==> src/rtl/pe_array_ctrl_pkg.sv <==
// Shared types for the 6x7 PE array controller.
// Array geometry, array-facing enums and controller state encoding.
package pe_array_ctrl_pkg;

  localparam int PE_ROWS = 6;
  localparam int PE_COLS = 7;

  typedef logic [PE_ROWS-1:0][PE_COLS-1:0] pe_flags_t;

  typedef enum logic [1:0] {
    MODE1,
    MODE2,
    MODE3,
    MODE4
  } op_mode_t;

  typedef enum logic [1:0] {
    STG_IDLE,
    STG_LOAD,
    STG_COMPUTE
  } op_stage_t;

  typedef enum logic [2:0] {
    S_IDLE,
    S_CFG,
    S_LOAD,
    S_COMPUTE,
    S_NEXT,
    S_FINISH,
    S_FAULT
  } ctrl_state_t;

endpackage

==> src/rtl/pe_array_ctrl_mask.sv <==
// Masked AND-reduce of a PE flag array.
// Unmasked PEs count as set, so an empty mask is always satisfied.
module pe_mask_reduce
  import pe_array_ctrl_pkg::*;
(
  input  pe_flags_t flags,
  input  pe_flags_t mask,
  output logic      all_set
);

  assign all_set = &(flags | ~mask);

endmodule

==> src/rtl/pe_array_ctrl.sv <==
// Job sequencer for the 6x7 PE array: mode load, per-round
// load/compute handshakes, watchdog and sticky fault handling.
module pe_array_ctrl
  import pe_array_ctrl_pkg::*;
#(
  parameter int MAX_ROUNDS  = 255,
  parameter int WDOG_CYCLES = 4096
) (
  input  logic      clk,
  input  logic      rst,
  input  logic      start,
  input  logic      abort,
  input  op_mode_t  mode_cfg,
  input  logic [7:0] num_rounds,
  input  pe_flags_t active_mask,
  input  pe_flags_t pe_full,
  input  pe_flags_t pe_conv_done,
  input  logic      array_error,
  output op_mode_t  mode,
  output logic      change_mode,
  output op_stage_t op_stage,
  output logic      conv_continue,
  output logic [7:0] round_cnt,
  output logic      busy,
  output logic      job_done,
  output logic      err
);

  localparam int WW = $clog2(WDOG_CYCLES + 1);
  localparam logic [WW-1:0] WD_LIM = WW'(WDOG_CYCLES - 1);
  localparam logic [7:0] MAXR = 8'(MAX_ROUNDS);

  ctrl_state_t state, state_n;
  pe_flags_t   mask_q, mask_n;
  logic [7:0]  rounds_q, rounds_n;
  logic [WW-1:0] wdog, wdog_n;

  op_mode_t   mode_n;
  op_stage_t  stage_n;
  logic       chg_n, cont_n, busy_n, done_n, err_n;
  logic [7:0] rcnt_n, rc_inc, req_rounds;
  logic       full_ok, done_ok, wd_hit;

  pe_mask_reduce u_full (
    .flags   (pe_full),
    .mask    (mask_q),
    .all_set (full_ok)
  );

  pe_mask_reduce u_done (
    .flags   (pe_conv_done),
    .mask    (mask_q),
    .all_set (done_ok)
  );

  assign rc_inc = round_cnt + 8'd1;
  assign wd_hit = (wdog == WD_LIM);
  assign req_rounds = (num_rounds == 8'd0) ? 8'd1 :
                      (num_rounds > MAXR)  ? MAXR : num_rounds;

  always_comb begin
    state_n  = state;
    mode_n   = mode;
    mask_n   = mask_q;
    rounds_n = rounds_q;
    rcnt_n   = round_cnt;
    err_n    = err;
    cont_n   = 1'b0;
    if (abort) begin
      state_n = S_IDLE;
    end else if (state != S_IDLE && array_error) begin
      err_n   = 1'b1;
      state_n = S_FAULT;
    end else begin
      unique case (state)
        S_IDLE: if (start) begin
          mode_n   = mode_cfg;
          mask_n   = active_mask;
          rounds_n = req_rounds;
          rcnt_n   = 8'd0;
          err_n    = 1'b0;
          state_n  = S_CFG;
        end
        S_CFG: state_n = S_LOAD;
        S_LOAD: begin
          if (full_ok) state_n = S_COMPUTE;
          else if (wd_hit) begin
            err_n   = 1'b1;
            state_n = S_FAULT;
          end
        end
        S_COMPUTE: begin
          if (done_ok) begin
            rcnt_n  = rc_inc;
            cont_n  = (rc_inc != rounds_q);
            state_n = S_NEXT;
          end else if (wd_hit) begin
            err_n   = 1'b1;
            state_n = S_FAULT;
          end
        end
        S_NEXT:   state_n = (round_cnt == rounds_q) ? S_FINISH : S_LOAD;
        S_FINISH: state_n = S_IDLE;
        S_FAULT:  state_n = S_FAULT;
        default:  state_n = S_IDLE;
      endcase
    end
  end

  // Outputs are decoded from the next state so they register with it.
  always_comb begin
    chg_n  = (state_n == S_CFG);
    busy_n = (state_n != S_IDLE);
    done_n = (state_n == S_FINISH);
    unique case (1'b1)
      (state_n == S_LOAD): stage_n = STG_LOAD;
      (state_n == S_COMPUTE),
      (state_n == S_NEXT): stage_n = STG_COMPUTE;
      default:             stage_n = STG_IDLE;
    endcase
    if (state_n == state &&
        (state == S_LOAD || state == S_COMPUTE))
      wdog_n = wdog + 1'b1;
    else
      wdog_n = '0;
  end

  always_ff @(posedge clk) begin
    if (!rst) begin
      state         <= S_IDLE;
      mode          <= MODE1;
      mask_q        <= '0;
      rounds_q      <= 8'd1;
      wdog          <= '0;
      op_stage      <= STG_IDLE;
      round_cnt     <= 8'd0;
      change_mode   <= 1'b0;
      conv_continue <= 1'b0;
      busy          <= 1'b0;
      job_done      <= 1'b0;
      err           <= 1'b0;
    end else begin
      state         <= state_n;
      mode          <= mode_n;
      mask_q        <= mask_n;
      rounds_q      <= rounds_n;
      wdog          <= wdog_n;
      op_stage      <= stage_n;
      round_cnt     <= rcnt_n;
      change_mode   <= chg_n;
      conv_continue <= cont_n;
      busy          <= busy_n;
      job_done      <= done_n;
      err           <= err_n;
    end
  end

endmodule

==> config.mk <==
export PLATFORM = asap7
export DESIGN_NAME = pe_array_ctrl
export DESIGN_NICKNAME = d
export VERILOG_FILES = /design/src/rtl/pe_array_ctrl_pkg.sv /design/src/rtl/pe_array_ctrl_mask.sv /design/src/rtl/pe_array_ctrl.sv
export SDC_FILE = /design/constraint.sdc
export NUM_CORES = 1
export LEC_CHECK = 0
export ABC_CLOCK_PERIOD_IN_PS = 820
export BUFFER_PORTS_ARGS = -buffer_cell BUFx4_ASAP7_75t_R
export CAP_MARGIN = 30
export CORE_ASPECT_RATIO = 0.75
export CORE_MARGIN = 1
export CORE_UTILIZATION = 40
export CORNER = WC
export CTS_CLUSTER_SIZE = 24
export DETAILED_ROUTE_END_ITERATION = 10
export PLACE_DENSITY = 0.67
export SLEW_MARGIN = 20
export SYNTH_ARGS = -nofsm -noshare
export SYNTH_HDL_FRONTEND = slang
export SYNTH_SLANG_ARGS = --single-unit
export TNS_END_PERCENT = 20
==> constraint.sdc <==
# times in ps, capacitances in fF
create_clock -name clk -period 820 [get_ports clk]
set_input_delay 0 -clock clk [delete_from_list [all_inputs] [get_ports clk]]
set_output_delay 0 -clock clk [all_outputs]
set_load 1 [all_outputs]
==> out/metrics.csv, run 1 <==
stage;metric;value;unit
die;Die Span Y;13.2;microns
die;core area;164;sq um
timing;final hold vios;0;
clock_network;number of H-tree levels;3;
timing;Least-Margin Pin Slew;174;ps
layout;fin util;0.544;
placement;pre-CTS setup slack;289;ps
placement;post-DP HPWL;1320;microns
setup_path;WP data required;893;ps
yosys;Mapped Avg Cell Area;0.131;sq um
die;# IOs;158;
clock_network;clock slew at reported path FFs;37;ps
setup_path;Crit path arrival time;613;ps
setup_path;most used cell, CP;AND4x1;
timing;RSZ-0062 raised after global routing;false;
pwr;Psw;57.7;uW
yosys;Mapped Nets;653;
global_routing;GRT M4 Usage;0.0549;
detailed_routing;DRC errors left;0;
status;outcome;completed;
yosys;top_reg_cell synth;DFFHQNx1;
setup_path;slowest CP cell;DFFHQNx1;
global_routing;global-route wire length before repair;2640;microns
pwr;Sw Ratio;0.254;
detailed_routing;post-route ant nets;0;
detailed_routing;drt total wl;1730;microns
layout;Diodes inserted;0;
detailed_routing;routed len/inst;2.17;microns
yosys;post-synthesis cell type count;36;
die;Initial Utilization;0.407;
global_routing;Overall Global Routing Usage;0.0934;
yosys;sequential area share after synthesis;0.362;
layout;synth-to-layout area growth;33.7;%
timing;fin worst setup slack;280;ps
timing;Fin Setup TNS;0;ps
layout;fraction of layout cells with a size suffix above 1;0.573;
setup_path;CP startpoint kind;flip-flop;
detailed_routing;initial DRC count;114;
yosys;Synth async-reset ratio;0;
clock_network;latest clock arrival within the worst-skew pair;96;ps
timing;Slew Limit Fails;0;
timing;Final period util;0.659;
pwr;Sequential Power Share;0.474;
die;die width;16.9;microns
pwr;Clk pwr share;0.272;
global_routing;vias in the first global route;5415;
yosys;Post-Synthesis Cells;512;
yosys;Cell Area, Synth;66.8;sq um
die;Placement Rows;41;
global_routing;M2 usage;0.198;
detailed_routing;drt via density;6.99;
timing;Fmax;1.85;GHz
placement;gpl congestion;0.574;
setup_path;crit path cell chain;OA21x2 -> AND4x1 -> AND4x1 -> AND3x1 -> AO211x2 -> AO221x2 -> AND5x1;
clock_network;maximum root-to-sink buffer count;2;
pwr;Overall Power;227;uW
global_routing;largest net degree at the start of global routing;67;
setup_path;crit-path max cell delay;122;ps
pwr;Static Leakage;1150;nW
timing;Clock Skew;7.51;ps
layout;FILL cells;861;
global_routing;grt total ovfl;0;
die;DIE AREA;223;sq um
clock_network;CTS Buf Count;9;
detailed_routing;First-pass DRT Iterations;4;
pwr;P_int;168;uW
yosys;cell taking the most area after synthesis;DFFHQNx1;
setup_path;CP Max Fanout;13;
clock_network;CTS tree;done;
setup_path;CP Class;flip-flop to flip-flop;
global_routing;GRT M3 Usage;0.167;
yosys;Area contributors post-synth;DFFHQNx1, OA211x2, NAND2x1, BUFx2, OA22x2;
layout;Nets;853;
setup_path;CP endpoint kind;flip-flop;
clock_network;post_cts resized;0;
pwr;pwr dens;2540;nW/um^2
timing;Rel. slew slack;0.457;
min_path;worst hold-check path type;input port to flip-flop;
clock_network;hold buffer count at cts;108;
detailed_routing;total number of vias;5576;
timing;fin crit period;540;ps
placement;Placed Instance Area;79.7;sq um
pwr;Gate power share;0.254;
run;number of max-cap violations;0;
clock_network;CTS sink count;83;
yosys;register bit total from synthesis;83;
placement;IO Port Bufs;157;
timing;endpoints failing setup;0;
clock_network;Post-CTS Setup Bufs;0;
yosys;share of the synthesized area in the top cell type;0.362;
layout;Sequential Area;24.2;sq um
global_routing;GR peak layer;M2;
clock_network;CTS root buf;BUFx4;
layout;fin area;89.3;sq um
pwr;worst vdd ir;0.00123;V
yosys;YS warnings;1;
layout;footprint of the multi-input gates;35.5;sq um
-- critical path: cells and delay by family (launching register included) --
kind	cells	cell delay (ps)
AND/OR/NAND/NOR	4	228
AO/OA/AOI/OAI	3	166
flip-flops	1	122
-- through the flow --
step	cells	hold WS (ps)
final	798	12.4
after global routing	798	6.08
after CTS	798	10.1
after detailed placement	675	67.8
after global placement	675	67.6
after floorplan	512	37.0
-- logic make-up after synthesis --
group                  count (synthesis)  synth area share
AO/OA/AOI/OAI                        127             0.239
XOR/XNOR                              21            0.0506
AND/OR/NAND/NOR                      172             0.242
flip-flops                            83             0.362
buffers and inverters                109             0.107
-- registers in the layout (all words and copies together) (netlist names) --
register and cells:
mask_q 42, mode 2, conv_continue 1, op_stage 2
busy 1, change_mode 1, state 3, job_done 1
wdog 13, err 1, round_cnt 8, rounds_q 8
-- power by group through the flow --
stage / sequential [mW] / clock (mW) / combinational (mW)
6_report: 0.108 / 0.0619 / 0.0576
5_1_grt: 0.108 / 0.0657 / 0.0599
4_1_cts: 0.108 / 0.0625 / 0.0573
3_5_place_dp: 0.111 / 0 / 0.0503
3_3_place_gp: 0.111 / 0 / 0.0498
2_1_floorplan: 0.110 / 0 / 0.0370
-- metal layers --
| metal | part of all wire | wire, microns | vias to the layer above |
|---|---|---|---|
| M1 | - | - | 2198 |
| M2 | 0.37 | 639 | 2879 |
| M3 | 0.43 | 750 | 394 |
| M4 | 0.13 | 224 | 105 |
| M5 | 0.068 | 117 | 0 |
| M6 | 0 | 0 | 0 |
| M7 | 0 | 0 | - |
-- layout by cell type (no fill, tap or decap), drive strengths merged --
cell type,n
OA222,1
AND5,12
AND3,22
OR5,1
XNOR2,13
OA22,25
OA21,5
AO221,2
OR2,7
OAI21,8
NOR2,6
AOI21,1
DFFHQN,83
AO21,11
XOR2,8
OAI22,15
NAND2,67
OR4,12
BUF,282
OA211,55
AO211,1
AND4,16
AO22,2
OR3,19
OA31,1
INV,31
NOR3,2
AND2,8
-- worst paths after layout --
path | start | end | slack (ps) | cells past startpoint
hold / removal | start | change_mode | 12 | 4
setup reg to reg | state[0] | wdog[5] | 280 | 7
hold reg to reg | mode[0] | mode[0] | 115 | 2
setup / recovery | state[0] | wdog[5] | 280 | 7
-- synth_stat cells, types with 12 or more instances --
| cell type | number |
|---|---|
| AND3x1 | 22 |
| AND4x1 | 16 |
| AND5x1 | 12 |
| BUFx2 | 75 |
| DFFHQNx1 | 83 |
| INVx1 | 31 |
| NAND2x1 | 66 |
| OA211x2 | 55 |
| OA22x2 | 25 |
| OAI22x1 | 15 |
| OR3x1 | 19 |
| XNOR2x2 | 12 |
-- cell type report --
type | count | share of cell area
clock buffer | 15 | 0.0201
sequential | 83 | 0.271
multi-input combinational | 320 | 0.397
inverter | 31 | 0.0152
timing repair buffer | 267 | 0.270
tap | 82 | 0.0268
Note: power is estimated with default switching activity, not from simulation.
==> run 2, diff against run 1 <==
--- a/config.mk
+++ b/config.mk
@@ -5,7 +5,7 @@
 export SDC_FILE = /design/constraint.sdc
 export NUM_CORES = 1
 export LEC_CHECK = 0
-export ABC_CLOCK_PERIOD_IN_PS = 820
+export ABC_CLOCK_PERIOD_IN_PS = 443
 export BUFFER_PORTS_ARGS = -buffer_cell BUFx4_ASAP7_75t_R
 export CAP_MARGIN = 30
 export CORE_ASPECT_RATIO = 0.75
@@ -14,7 +14,7 @@
 export CORNER = WC
 export CTS_CLUSTER_SIZE = 24
 export DETAILED_ROUTE_END_ITERATION = 10
-export PLACE_DENSITY = 0.67
+export PLACE_DENSITY = 0.7
 export SLEW_MARGIN = 20
 export SYNTH_ARGS = -nofsm -noshare
 export SYNTH_HDL_FRONTEND = slang
==> constraint.sdc (replaced) <==
# times in ps, capacitances in fF
create_clock -name clk -period 443 [get_ports clk]
set_input_delay 0 -clock clk [delete_from_list [all_inputs] [get_ports clk]]
set_output_delay 0 -clock clk [all_outputs]
set_load 1 [all_outputs]
==> run 2 against run 1 <==
The run now ends with negative setup slack unresolved. Largest cell class unchanged. Global-route usage increased by 0.97 points. Utilization increased by 5.2 points. Clock power increased by 110%. Sequential power increased by 81%. Via count increased by 9.7%. Critical endpoint is now job_done. Die area unchanged.
==> out/metrics.csv, run 2 (synthesis gave the netlist of run 1 again) <==
stage;metric;value;unit;change
timing;endpoints failing setup;28;;was 0
status;failing checks;negative setup slack;;
die;core area;164;sq um;unchanged
timing;Least-Margin Pin Slew;241;ps;was 174 ps
layout;fraction of layout cells with a size suffix above 1;0.630;;was 0.573
timing;RSZ-0062 raised after global routing;true;;was false
clock_network;latest clock arrival within the worst-skew pair;98;ps;was 96 ps
setup_path;CP Max Fanout;4;;was 13
clock_network;CTS Buf Count;9;;unchanged
detailed_routing;First-pass DRT Iterations;4;;unchanged
die;Die Span Y;13.2;microns;unchanged
die;# IOs;158;;unchanged
layout;Diodes inserted;0;;unchanged
timing;fin worst setup slack;-48.8;ps;was 280 ps
timing;Slew Limit Fails;0;;unchanged
detailed_routing;total number of vias;6116;;was 5,576
layout;FILL cells;792;;was 861
global_routing;grt total ovfl;0;;unchanged
layout;footprint of the multi-input gates;36.1;sq um;was 35.5 sq um
pwr;pwr dens;4570;nW/um^2;was 2540 nW/um^2
global_routing;largest net degree at the start of global routing;66;;was 67
layout;leading cell type in the layout, fill and taps excluded;BUFx2;;was BUFx4
detailed_routing;initial DRC count;122;;was 114
detailed_routing;DRC errors left;0;;unchanged
setup_path;CP startpoint kind;flip-flop;;unchanged
timing;fin crit period;492;ps;was 540 ps
timing;smallest hold slack;8.89;ps;was 12.4 ps
layout;Sequential Area;24.2;sq um;unchanged
placement;gpl congestion;0.572;;was 0.574
run;number of max-cap violations;0;;unchanged
status;outcome;finished, violations left;;was completed
layout;synth-to-layout area growth;46.5;%;was 33.7%
pwr;Static Leakage;1320;nW;was 1150 nW
min_path;worst hold-check path type;input port to flip-flop;;unchanged
layout;Largest regs;mask_q: 42 flops, wdog: 13 flops;;unchanged
setup_path;Crit path arrival time;566;ps;was 613 ps
die;Initial Utilization;0.407;;unchanged
layout;most flop-heavy register;mask_q;;unchanged
layout;most frequent cells in the layout;BUFx2, BUFx4, DFFHQNx1, NAND2x1, OA211x2;;was BUFx4, BUFx2, DFFHQNx1, NAND2x1, OA211x2
setup_path;CP endpoint kind;flip-flop;;unchanged
clock_network;CTS tree;done;;unchanged
clock_network;CTS root buf;BUFx4;;unchanged
detailed_routing;post-route ant nets;0;;unchanged
clock_network;CTS sink count;83;;unchanged
global_routing;Overall Global Routing Usage;0.103;;was 0.0934
timing;Clock Skew;7.81;ps;was 7.51 ps
clock_network;maximum root-to-sink buffer count;2;;unchanged
detailed_routing;drt via density;6.78;;was 6.99
die;die width;16.9;microns;unchanged
timing;Final period util;1.11;;was 0.659
placement;post-DP HPWL;1460;microns;was 1320 microns
timing;Rel. slew slack;0.248;;was 0.457
layout;Nets;956;;was 853
timing;final hold vios;0;;unchanged
clock_network;number of H-tree levels;3;;unchanged
clock_network;clock slew at reported path FFs;41;ps;was 37 ps
layout;fin util;0.596;;was 0.544
die;Placement Rows;41;;unchanged
timing;Fmax;2.03;GHz;was 1.85 GHz
die;DIE AREA;223;sq um;unchanged
setup_path;CP Class;flip-flop to flip-flop;;unchanged
pwr;worst vdd ir;0.00220;V;was 0.00123 V
global_routing;vias in the first global route;5945;;was 5,415
placement;IO Port Bufs;157;;unchanged
setup_path;WP data required;517;ps;was 893 ps
detailed_routing;routed len/inst;2.13;microns;was 2.17 microns
global_routing;global-route wire length before repair;2930;microns;was 2640 microns
layout;max FFs per register;42;;unchanged
detailed_routing;drt total wl;1920;microns;was 1730 microns
==> run 2: cell types whose count changed in the layout (fill, tap and decap cells not counted), sizes merged <==
cell / previous run / this run
AO221: 2 / 3
BUF: 282 / 381
INV: 31 / 34
OA31: 1 / 2
==> run 2: final timing paths <==
kind	from	endpoint	slack, ps	depth (start not counted)
setup / recovery	mask_q[26]	job_done	-49	7
hold / removal	start	change_mode	9	4
setup reg to reg	mask_q[26]	job_done	-49	7
hold reg to reg	mode[0]	mode[0]	115	2
==> run 2: layout make-up <==
class | count | area share
Tap cell | 82 | 0.0244
Timing Repair Buffer | 368 | 0.325
Clock buffer | 13 | 0.0179
Sequential cell | 83 | 0.247
Multi-Input combinational cell | 322 | 0.369
Clock inverter | 3 | 0.00313
Inverter | 31 | 0.0138
==> run 2: stage by stage <==
| stage | setup WS (ps) | std cells | setup TNS [ps] | cell area (sq um) | power [mW] |
|---|---|---|---|---|---|
| 2_1_floorplan | -55.1 | 512 | -1120 | 66.9 | 0.271 |
| 3_3_place_gp | -39.2 | 772 | -739 | 87.0 | 0.311 |
| 3_5_place_dp | -46.6 | 772 | -832 | 87.0 | 0.312 |
| 4_1_cts | -46.3 | 897 | -945 | 97.1 | 0.445 |
| 5_1_grt | -61.7 | 902 | -1493 | 97.9 | 0.459 |
| 6_report | -48.8 | 902 | -1044 | 97.9 | 0.447 |
==> run 2: timing repair <==
| action | CTS | global route |
|---|---|---|
| pin swaps | 14 | 19 |
| setup buffers | 3 | 4 |
| gates cloned | 1 | 1 |
| setup endpoints to repair | 30 | 80 |
| resized for setup | 2 | 7 |
| hold buffers | 105 | 0 |
| hold endpoints to repair | 57 | 0 |
==> run 2: critical path, cell delays in order (launching register included) <==
cell	delay (ps)
DFFHQNx1	97
OAI22x1	29
OR4x1	62
OR4x1	75
OR4x1	70
AO21x1	48
NAND2x1	37
AND4x1	50
==> run 2: power breakdown <==
part	internal, mW	switching, mW	total (mW)
registers	0.187	0.00816	0.195
clock network	0.0621	0.0648	0.127
logic	0.0776	0.0467	0.125
==> run 2: per-layer routing <==
metal | vias to the layer above | wire length (microns) | global-route usage
M1 | 2412 | - | -
M2 | 3156 | 721 | 0.231
M3 | 440 | 834 | 0.184
M4 | 106 | 251 | 0.0545
M5 | 2 | 109 | 0.0407
M6 | 0 | 0 | 0
M7 | - | 0 | 0
==> run 3, diff against run 2 <==
--- a/config.mk
+++ b/config.mk
@@ -15,6 +15,7 @@
 export CTS_CLUSTER_SIZE = 24
 export DETAILED_ROUTE_END_ITERATION = 10
 export PLACE_DENSITY = 0.7
+export SETUP_SLACK_MARGIN = 15.0
 export SLEW_MARGIN = 20
 export SYNTH_ARGS = -nofsm -noshare
 export SYNTH_HDL_FRONTEND = slang
==> run 3 against run 2 <==
The flow still finishes with violations (negative setup slack). Non-clock buffer count shrank 3. Sequential power hardly changed. Via count down 0.23%. Clock power barely moved. Clock-buffer cell count is 1 higher. Wire length fell by 1.9%. Power down 0.82%. Die area unchanged. Clock skew shrank 0.18 ps. Critical endpoint is now wdog[12]. Largest power group unchanged.
==> out/metrics.csv, run 3 (synthesis gave the netlist of run 1 again) <==
stage;metric;value;unit;change
status;outcome;finished, violations left;;unchanged
status;failing checks;negative setup slack;;unchanged
die;core area;164;sq um;unchanged
die;die width;16.9;microns;unchanged
die;Initial Utilization;0.407;;unchanged
layout;max FFs per register;42;;unchanged
detailed_routing;post-route ant nets;0;;unchanged
placement;Placed Instance Area;86.9;sq um;was 87.0 sq um
min_path;worst hold-check path type;input port to flip-flop;;unchanged
layout;most frequent cells in the layout;BUFx2, BUFx4, DFFHQNx1, NAND2x1, OA211x2;;unchanged
setup_path;WP data required;514;ps;was 517 ps
setup_path;delay-heaviest family, CP;simple AND/OR/NAND/NOR gates;;unchanged
layout;FILL cells;804;;was 792
setup_path;crit path cell chain;OA22x2 -> AND4x1 -> AND4x1 -> AND3x2 -> AO211x2 -> AO221x2 -> AND5x1;;was OAI22x1 -> OR4x1 -> OR4x1 -> OR4x1 -> AO21x1 -> NAND2x1 -> AND4x1
die;# IOs;158;;unchanged
detailed_routing;total number of vias;6102;;was 6,116
layout;fin area;97.5;sq um;was 97.9 sq um
detailed_routing;M4 wire len;243;microns;was 251 microns
detailed_routing;wl on M2;713;microns;was 721 microns
timing;Rel. slew slack;0.292;;was 0.248
placement;gpl congestion;0.570;;was 0.572
detailed_routing;First-pass DRT Iterations;3;;was 4
timing;fin worst setup slack;-45.1;ps;was -48.8 ps
placement;pre-CTS setup slack;-50.5;ps;was -46.6 ps
timing;Final period util;1.10;;was 1.11
clock_network;maximum root-to-sink buffer count;2;;unchanged
setup_path;worst reg2reg path depth;7;;unchanged
clock_network;latest clock arrival within the worst-skew pair;95;ps;was 98 ps
timing;Slew Limit Fails;0;;unchanged
run;number of max-cap violations;0;;unchanged
pwr;pwr dens;4550;nW/um^2;was 4570 nW/um^2
clock_network;clock slew at reported path FFs;39;ps;was 41 ps
setup_path;slowest CP cell;DFFHQNx1;;unchanged
clock_network;number of H-tree levels;3;;unchanged
layout;Nets;952;;was 956
die;Die Span Y;13.2;microns;unchanged
setup_path;CP Max Fanout;7;;was 4
layout;footprint of the multi-input gates;35.8;sq um;was 36.1 sq um
global_routing;global-route wire length before repair;2910;microns;was 2930 microns
detailed_routing;drt via density;6.80;;was 6.78
clock_network;CTS Buf Count;9;;unchanged
setup_path;worst flop-to-flop path endpoint;wdog[12];;was job_done
timing;endpoints failing setup;30;;was 28
detailed_routing;drt total wl;1880;microns;was 1920 microns
clock_network;CTS sink count;83;;unchanged
layout;fraction of layout cells with a size suffix above 1;0.630;;about the same
pwr;Overall Power;444;uW;was 447 uW
setup_path;CP Class;flip-flop to flip-flop;;unchanged
setup_path;crit-path max cell delay;100;ps;was 97 ps
timing;final hold vios;0;;unchanged
global_routing;Overall Global Routing Usage;0.103;;about the same
detailed_routing;DRC errors left;0;;unchanged
die;DIE AREA;223;sq um;unchanged
layout;Largest regs;mask_q: 42 flops, wdog: 13 flops;;unchanged
setup_path;sum of buffers and inverters on the critical path;0;;unchanged
placement;post-DP HPWL;1450;microns;was 1460 microns
clock_network;CTS root buf;BUFx4;;unchanged
global_routing;grt total ovfl;0;;unchanged
layout;leading cell type in the layout, fill and taps excluded;BUFx2;;unchanged
setup_path;CP endpoint kind;flip-flop;;unchanged
layout;Sequential Area;24.2;sq um;unchanged
setup_path;most used cell, CP;AND4x1;;was OR4x1
die;Placement Rows;41;;unchanged
global_routing;vias in the first global route;5916;;was 5,945
clock_network;CTS tree;done;;unchanged
detailed_routing;DR WL M3;835;microns;was 834 microns
timing;fin crit period;488;ps;was 492 ps
layout;fin util;0.593;;was 0.596
timing;Fmax;2.05;GHz;was 2.03 GHz
timing;Least-Margin Pin Slew;226;ps;was 241 ps
setup_path;FF-to-FF setup slack;-45;ps;was -49 ps
detailed_routing;routed len/inst;2.09;microns;was 2.13 microns
setup_path;crit path capture;wdog[12];;was job_done
layout;synth-to-layout area growth;45.9;%;was 46.5%
layout;most flop-heavy register;mask_q;;unchanged
placement;IO Port Bufs;157;;unchanged
detailed_routing;initial DRC count;155;;was 122
setup_path;CP startpoint kind;flip-flop;;unchanged
pwr;Static Leakage;1320;nW;about the same
global_routing;largest net degree at the start of global routing;66;;unchanged
pwr;worst vdd ir;0.00249;V;was 0.00220 V
setup_path;CP Depth;7;;unchanged
setup_path;Worst Setup SP;mask_q[26];;unchanged
setup_path;Crit path arrival time;559;ps;was 566 ps
timing;RSZ-0062 raised after global routing;true;;unchanged
timing;Fin Setup TNS;-936;ps;was -1044 ps
layout;Diodes inserted;0;;unchanged
timing;Clock Skew;7.64;ps;was 7.81 ps
setup_path;reg2reg start;mask_q[26];;unchanged
[run 3: cell types whose count changed in the layout (fill, tap and decap cells not counted), moves of 2 or more]
| cell | before | now |
|---|---|---|
| AND3x2 | 1 | 3 |
| BUFx10 | 1 | 3 |
| BUFx2 | 195 | 191 |
| INVx3 | 0 | 2 |
| INVx5 | 3 | 0 |
[run 3: report_power, final]
| group | total, mW | leakage [nW] | internal [mW] | switching, mW |
|---|---|---|---|---|
| clock network | 0.124 | 35.8 | 0.0632 | 0.0610 |
| registers | 0.196 | 221 | 0.187 | 0.00836 |
| logic | 0.124 | 1060 | 0.0774 | 0.0455 |
[run 3: final cells by class]
| cell class | count | share of cell area |
|---|---|---|
| multi-input combinational | 321 | 0.367 |
| tap | 82 | 0.0245 |
| clock buffer | 14 | 0.0191 |
| clock inverter | 2 | 0.00149 |
| timing repair buffer | 365 | 0.326 |
| inverter | 31 | 0.0139 |
| sequential | 83 | 0.248 |
[run 3: through the flow]
step                hold slack, ps  std cells
floorplan                     37.0        512
global placement              67.7        770
detailed placement            67.8        770
CTS                           9.63        894
global route                  7.10        898
finish                        11.9        898
[run 3: worst register-to-register path, stage by stage (launching register included)]
cell,delay (ps)
DFFHQNx1,100
OA22x2,44
AND4x1,45
AND4x1,58
AND3x2,51
AO211x2,43
AO221x2,58
AND5x1,66
[run 3: what timing repair did]
item,4_1_cts,5_1_grt
endpoints found under the setup margin,33,80
cloned,1,0
pin swaps,19,10
endpoints found under the hold margin,57,0
gates resized for setup,5,7
hold buffers,105,0
setup buffers,2,4
[run 3: worst min-delay path by stage]
stage / startpoint / end / slack, ps / cells after the start
4_1_cts: rst / job_done / 10 / 4
3_5_place_dp: active_mask[25] / mask_q[25] / 68 / 2
5_1_grt: rst / job_done / 7 / 4
2_1_floorplan: start / change_mode / 37 / 2
3_3_place_gp: active_mask[13] / mask_q[13] / 68 / 2
6_report: rst / job_done / 12 / 4
[run 3: per-layer routing]
layer,vias up,global-route usage,part of all wire
M1,2401,-,-
M5,4,0.0326,0.046
M3,436,0.187,0.44
M7,-,0,0
M4,104,0.0550,0.13
M2,3157,0.232,0.38
M6,0,0,0
